File: src/rtl/seq_scan_ctrl_pkg.sv
// Shared definitions for the serial scan controller.
//   state_t  : controller FSM states
//   N_DEF    : default pattern / shift-register width
//   CW_DEF   : default width of length, count and index fields
//   result_t : result record returned at the end of a scan job
package seq_scan_ctrl_pkg;

  localparam int unsigned N_DEF  = 4;
  localparam int unsigned CW_DEF = 8;

  typedef enum logic [1:0] {
    IDLE,
    LOAD,
    SCAN,
    REPORT
  } state_t;

  typedef struct packed {
    logic [CW_DEF-1:0] match_cnt;
    logic [CW_DEF-1:0] first_idx;
    logic              found;
  } result_t;

endpackage

File: src/rtl/seq_scan_ctrl_shift_match.sv
// N-bit serial shift register with pattern comparator.
//   clk, rst  : clock, synchronous active-high reset (clears contents)
//   load      : take seed this cycle (has priority over shift_en)
//   seed      : value loaded on load
//   shift_en  : shift bit_in into bit 0 this cycle
//   bit_in    : serial input, becomes the newest bit (data[0])
//   code      : pattern to compare against
//   hit       : shift_en and the post-shift value equals code
module shift_match #(
  parameter int unsigned N = 4
) (
  input  logic         clk,
  input  logic         rst,
  input  logic         load,
  input  logic [N-1:0] seed,
  input  logic         shift_en,
  input  logic         bit_in,
  input  logic [N-1:0] code,
  output logic         hit
);

  logic [N-1:0] data;
  logic [N-1:0] data_next;

  assign data_next = {data[N-2:0], bit_in};

  // Hit is judged on the value the register is about to take, so the
  // bit that completes a match is counted in the same cycle it arrives.
  // A freshly loaded seed is never compared.
  assign hit = shift_en && !load && (data_next == code);

  always_ff @(posedge clk) begin
    if (rst) begin
      data <= '0;
    end else if (load) begin
      data <= seed;
    end else if (shift_en) begin
      data <= data_next;
    end
  end

endmodule

File: src/rtl/seq_scan_ctrl.sv
// Scan-job sequencer: accepts a job (code, seed, len), loads the shift
// register, streams exactly len serial bits through it while counting
// pattern hits, then presents a result record until the host takes it.
//   clk, rst                         : clock, synchronous active-high reset
//   cmd_valid/cmd_ready              : job command handshake
//   cmd_code, cmd_seed, cmd_len      : pattern, initial contents, bit count
//   bit_valid/bit_ready, bit_in      : serial bit handshake
//   done_valid/done_ready            : result handshake
//   match_cnt, first_idx, found      : result record
//   busy                             : state is not IDLE
module seq_scan_ctrl
  import seq_scan_ctrl_pkg::*;
#(
  parameter int unsigned N  = N_DEF,
  parameter int unsigned CW = CW_DEF
) (
  input  logic          clk,
  input  logic          rst,
  input  logic          cmd_valid,
  output logic          cmd_ready,
  input  logic [N-1:0]  cmd_code,
  input  logic [N-1:0]  cmd_seed,
  input  logic [CW-1:0] cmd_len,
  input  logic          bit_valid,
  output logic          bit_ready,
  input  logic          bit_in,
  output logic          done_valid,
  input  logic          done_ready,
  output logic [CW-1:0] match_cnt,
  output logic [CW-1:0] first_idx,
  output logic          found,
  output logic          busy
);

  state_t        state;
  logic [N-1:0]  code_q;
  logic [N-1:0]  seed_q;
  logic [CW-1:0] len_q;
  logic [CW-1:0] consumed;
  logic          load;
  logic          shift_en;
  logic          hit;

  // Handshake outputs come from the state register alone.
  assign cmd_ready  = (state == IDLE);
  assign bit_ready  = (state == SCAN);
  assign done_valid = (state == REPORT);
  assign busy       = (state != IDLE);

  assign load     = (state == LOAD);
  assign shift_en = (state == SCAN) && bit_valid;

  shift_match #(
    .N (N)
  ) u_shift (
    .clk      (clk),
    .rst      (rst),
    .load     (load),
    .seed     (seed_q),
    .shift_en (shift_en),
    .bit_in   (bit_in),
    .code     (code_q),
    .hit      (hit)
  );

  always_ff @(posedge clk) begin
    if (rst) begin
      state     <= IDLE;
      code_q    <= '0;
      seed_q    <= '0;
      len_q     <= '0;
      consumed  <= '0;
      match_cnt <= '0;
      first_idx <= '0;
      found     <= 1'b0;
    end else begin
      case (state)
        IDLE: begin
          if (cmd_valid) begin
            code_q    <= cmd_code;
            seed_q    <= cmd_seed;
            len_q     <= cmd_len;
            consumed  <= '0;
            match_cnt <= '0;
            first_idx <= '0;
            found     <= 1'b0;
            state     <= LOAD;
          end
        end
        LOAD: begin
          state <= (len_q == '0) ? REPORT : SCAN;
        end
        SCAN: begin
          if (bit_valid) begin
            consumed <= consumed + CW'(1);
            if (hit) begin
              match_cnt <= match_cnt + CW'(1);
              if (!found) begin
                first_idx <= consumed;
                found     <= 1'b1;
              end
            end
            if (consumed == len_q - CW'(1)) begin
              state <= REPORT;
            end
          end
        end
        REPORT: begin
          if (done_ready) begin
            state <= IDLE;
          end
        end
        default: state <= IDLE;
      endcase
    end
  end

endmodule
File: config.mk
export PLATFORM = ihp-sg13g2
export DESIGN_NAME = seq_scan_ctrl
export DESIGN_NICKNAME = d
export VERILOG_FILES = /design/src/rtl/seq_scan_ctrl_pkg.sv /design/src/rtl/seq_scan_ctrl_shift_match.sv /design/src/rtl/seq_scan_ctrl.sv
export SDC_FILE = /design/constraint.sdc
export NUM_CORES = 1
export LEC_CHECK = 0
export CORE_UTILIZATION = 40
export CTS_BUF_LIST = sg13g2_buf_4
export CTS_CLUSTER_DIAMETER = 100
export DETAILED_ROUTE_END_ITERATION = 10
export DONT_BUFFER_PORTS = 1
export GPL_ROUTABILITY_DRIVEN = 0
export GPL_TIMING_DRIVEN = 0
export HOLD_SLACK_MARGIN = 0.06
export PLACE_DENSITY_LB_ADDON = 0.05
export RECOVER_POWER = 25
export SYNTH_ARGS = -nofsm -noshare
export SYNTH_HDL_FRONTEND = slang
export SYNTH_SLANG_ARGS = --single-unit
File: constraint.sdc
create_clock -name clk -period 3.5 [get_ports clk]
set_input_delay 0.175 -clock clk [delete_from_list [all_inputs] [get_ports clk]]
set_output_delay 0.175 -clock clk [all_outputs]
set_load 0.005 [all_outputs]
==> flow_metrics.env <==
export IMPL_gr_usage_all_layers=0.0654
export IMPL_initial_core_util=0.412
export IMPL_critPathLaunchType="flop"
export IMPL_numCtsBuffers=9
export IMPL_diodes=0
export IMPL_cts_tree="built"
export IMPL_first_iter_violations=99
export IMPL_min_from="rst"
export IMPL_crit_arrival_ns=1.72
export IMPL_wl_metal4_um=35
export IMPL_path_cells="or2_1 > inv_1 > nand2_1 > buf_1 > buf_1 > buf_2 > buf_1 > nand2_1 > a21oi_1"
export IMPL_synth_avg_cell_area_um2=16.3
export IMPL_drtPass1Iterations=4
export IMPL_clockBufferDepth=2
export IMPL_post_cts_repair_setup_buffers=0
export IMPL_period_needed_ns=1.61
export IMPL_design_area_mm2=0.00519
export IMPL_drive_gt1_frac=0.0397
export IMPL_fin_setup_tns_ns=0
export IMPL_finalHoldViolCount=0
export IMPL_r2r_end="code_q[2]"
export IMPL_route_metal3_wl_um=3730
export IMPL_rsz0062_at_grt="no"
export IMPL_grt_pass1_wl_um=13900
export IMPL_cap_violations=0
export IMPL_synthDistinctLibCells=30
export IMPL_nWellTaps=0
export IMPL_finalWorstSetupSlack_ns=1.89
export IMPL_postSynthCellCount=269
export IMPL_cts_clk_slew_worst_paths_ns=0.05
export IMPL_skew_ns=0.00682
export IMPL_rr_worst_depth=9
export IMPL_drc=0
export IMPL_final_nets=374
export IMPL_die_w_um=140
export IMPL_synthTopCellsByArea="dfrbpq_1 (50%), nand2_1 (8.0%), a21oi_1 (6.4%)"
export IMPL_cts_root_buf="buf_4"
export IMPL_netlist_area_mm2=0.00438
export IMPL_die_h_um=140
export IMPL_antenna_left=0
export IMPL_r2r_start="state[1]"
export IMPL_clk_latency_ns=0.23
export IMPL_layout_common_cells="nand2_1 (48), dfrbpq_1 (45), tiehi (45)"
export IMPL_cp_slowest_stage_delay_ns=0.25
export IMPL_fin_crit_sh=0.461
export IMPL_antenna_found_initial=0
export IMPL_tightest_slew_ns=0.457
export IMPL_synth_top_cell_area_share=0.504
export IMPL_whs_endpoint="state[0]"
export IMPL_synth_seq_area_share=0.504
export IMPL_ff_latch_area_mm2=0.00220
export IMPL_grt_max_degree=9
export IMPL_via_count=1957
export IMPL_fanout_violations=0
export IMPL_rows=27
export IMPL_avgViaCountPerCell=5.54
export IMPL_p_leak_nw=356
export IMPL_coreArea_mm2=0.0106
export IMPL_place_area_mm2=0.00478
export IMPL_outcome="finished, final reports clean"
export IMPL_yosysWarnings=1
export IMPL_htree_levels=3
export IMPL_grt_pass1_vias=2086
export IMPL_final_common_cell="nand2_1"
export IMPL_dp_worst_setup_slack_ns=1.86
export IMPL_slew_headroom=0.818
export IMPL_dp_hpwl_um=6780
export IMPL_drt_wl_total_um=8710
export IMPL_hp_class="in2reg"
export IMPL_grt_remaining_overflow=0
export IMPL_required_ns=3.61
export IMPL_portBuffers=0
export IMPL_setup_violations=0
export IMPL_r2r_slack_ns=1.89
export IMPL_routedWlPerCell_um=24.7
export IMPL_synth_area_leader_cell="dfrbpq_1"
export IMPL_wl_metal2_um=4940
export IMPL_drv_slew=0
export IMPL_vdd_drop_max_mv=2.85
export IMPL_ios=43
export IMPL_worstSetupPathType="reg2reg"
export IMPL_cpMostUsedCell="buf_1"
export IMPL_syn_to_final_growth_pct=18.6
export IMPL_endpoint_kind="flop"
export IMPL_ys_seq_elements=45
export IMPL_path_max_fanout=8
export IMPL_multi_input_area_mm2=0.00201
export IMPL_fill_cells=642
export IMPL_p_per_area_mw_per_mm2=223
export IMPL_dieArea_mm2=0.0195
export IMPL_cts_sinks=45
export IMPL_synth_ff_type="dfrbpq_1"
export IMPL_max_freq_mhz=619
export IMPL_min_path_cells=3
export IMPL_cpMaxStageDelayCell="dfrbpq_1"
==> timing repair <==
item                      4_1_cts  5_1_grt
hold endpoints to repair       16        0
gates resized for setup         0        0
hold buffers                   16        0
==> where the power goes <==
| part | switching (W) | internal, W |
|---|---|---|
| Clock | 0.000117 | 0.0000971 |
| Combinational | 0.000103 | 0.0000821 |
| Sequential | 0.0000216 | 0.000739 |
| Total | 0.000242 | 0.000918 |
==> area by class of cell <==
class                   count  share of cell area
inverters                   6             0.00629
plain buffers              13              0.0245
multi-input cells         204               0.386
tie cells                  45              0.0629
clock buffers               9              0.0252
flip-flops and latches     45               0.425
clock inverters             3             0.00314
repair buffers             28              0.0671
==> cells by family (layout without fill, tap and decap cells) <==
logic type / after synthesis / after routing / share of synthesized area
and+or+nand+nor: 135 / 135 / 0.272
DFF: 45 / 45 / 0.504
AOI/OAI and AO/OA: 44 / 44 / 0.0953
buffers and inverters: 19 / 59 / 0.0365
xor gates and xnor gates: 15 / 15 / 0.0497
muxes: 10 / 10 / 0.0414
other: 1 / 45 / 0.00166
==> synth_stat cells, drive strengths merged, types with 3 or more instances <==
cell type,instances
nand3b,10
nor2b,7
inv,6
and2,9
nand2b,6
o21ai,8
or2,3
xnor2,7
nand2,48
xor2,8
buf,13
nand3,12
mux2,10
a21oi,31
nor2,15
nor3,15
dfrbpq,45
==> metrics by stage <==
stage,instances,hold slack (ns),total power (W),util
2_1_floorplan,313,0.278,0.000891,-
6_report,353,0.103,0.00116,0.488
4_1_cts,353,0.0920,0.00117,0.488
3_3_place_gp,313,0.284,0.000935,0.442
5_1_grt,353,0.113,0.00122,0.488
3_5_place_dp,325,0.287,0.000946,0.450
==> metal layers <==
layer | global-route usage | part of all wire
Metal2 | 0.169 | 0.57
Metal3 | 0.101 | 0.43
Metal4 | 0 | 0.0040
Metal5 | 0 | 0
==> worst max-delay path, delay by kind of cell, from the launching register on <==
family | cells | cell delay (ns)
AO/OA/AOI/OAI | 1 | 0.08
buffers and inverters | 5 | 0.79
flip-flops | 1 | 0.25
AND/OR/NAND/NOR | 3 | 0.38
==> worst max path at each step <==
stage | slack, ns | from | end | depth (start not counted)
3_5_place_dp | 1.86 | state[1] | code_q[2] | 9
5_1_grt | 1.66 | state[1] | seed_q[0] | 9
2_1_floorplan | 2.35 | state[0] | first_idx[5] | 7
3_3_place_gp | 2.08 | state[1] | first_idx[5] | 7
6_report | 1.89 | state[1] | code_q[2] | 9
4_1_cts | 1.83 | state[1] | code_q[2] | 9
==> flip-flops by register name, summed over array words and instances (netlist names) <==
signal and cells:
found 1, seed_q 3, first_idx 8, code_q 4
u_shift.data 3, match_cnt 8, state 2, consumed 8
len_q 8
Note: power is estimated with default switching activity, not from simulation.
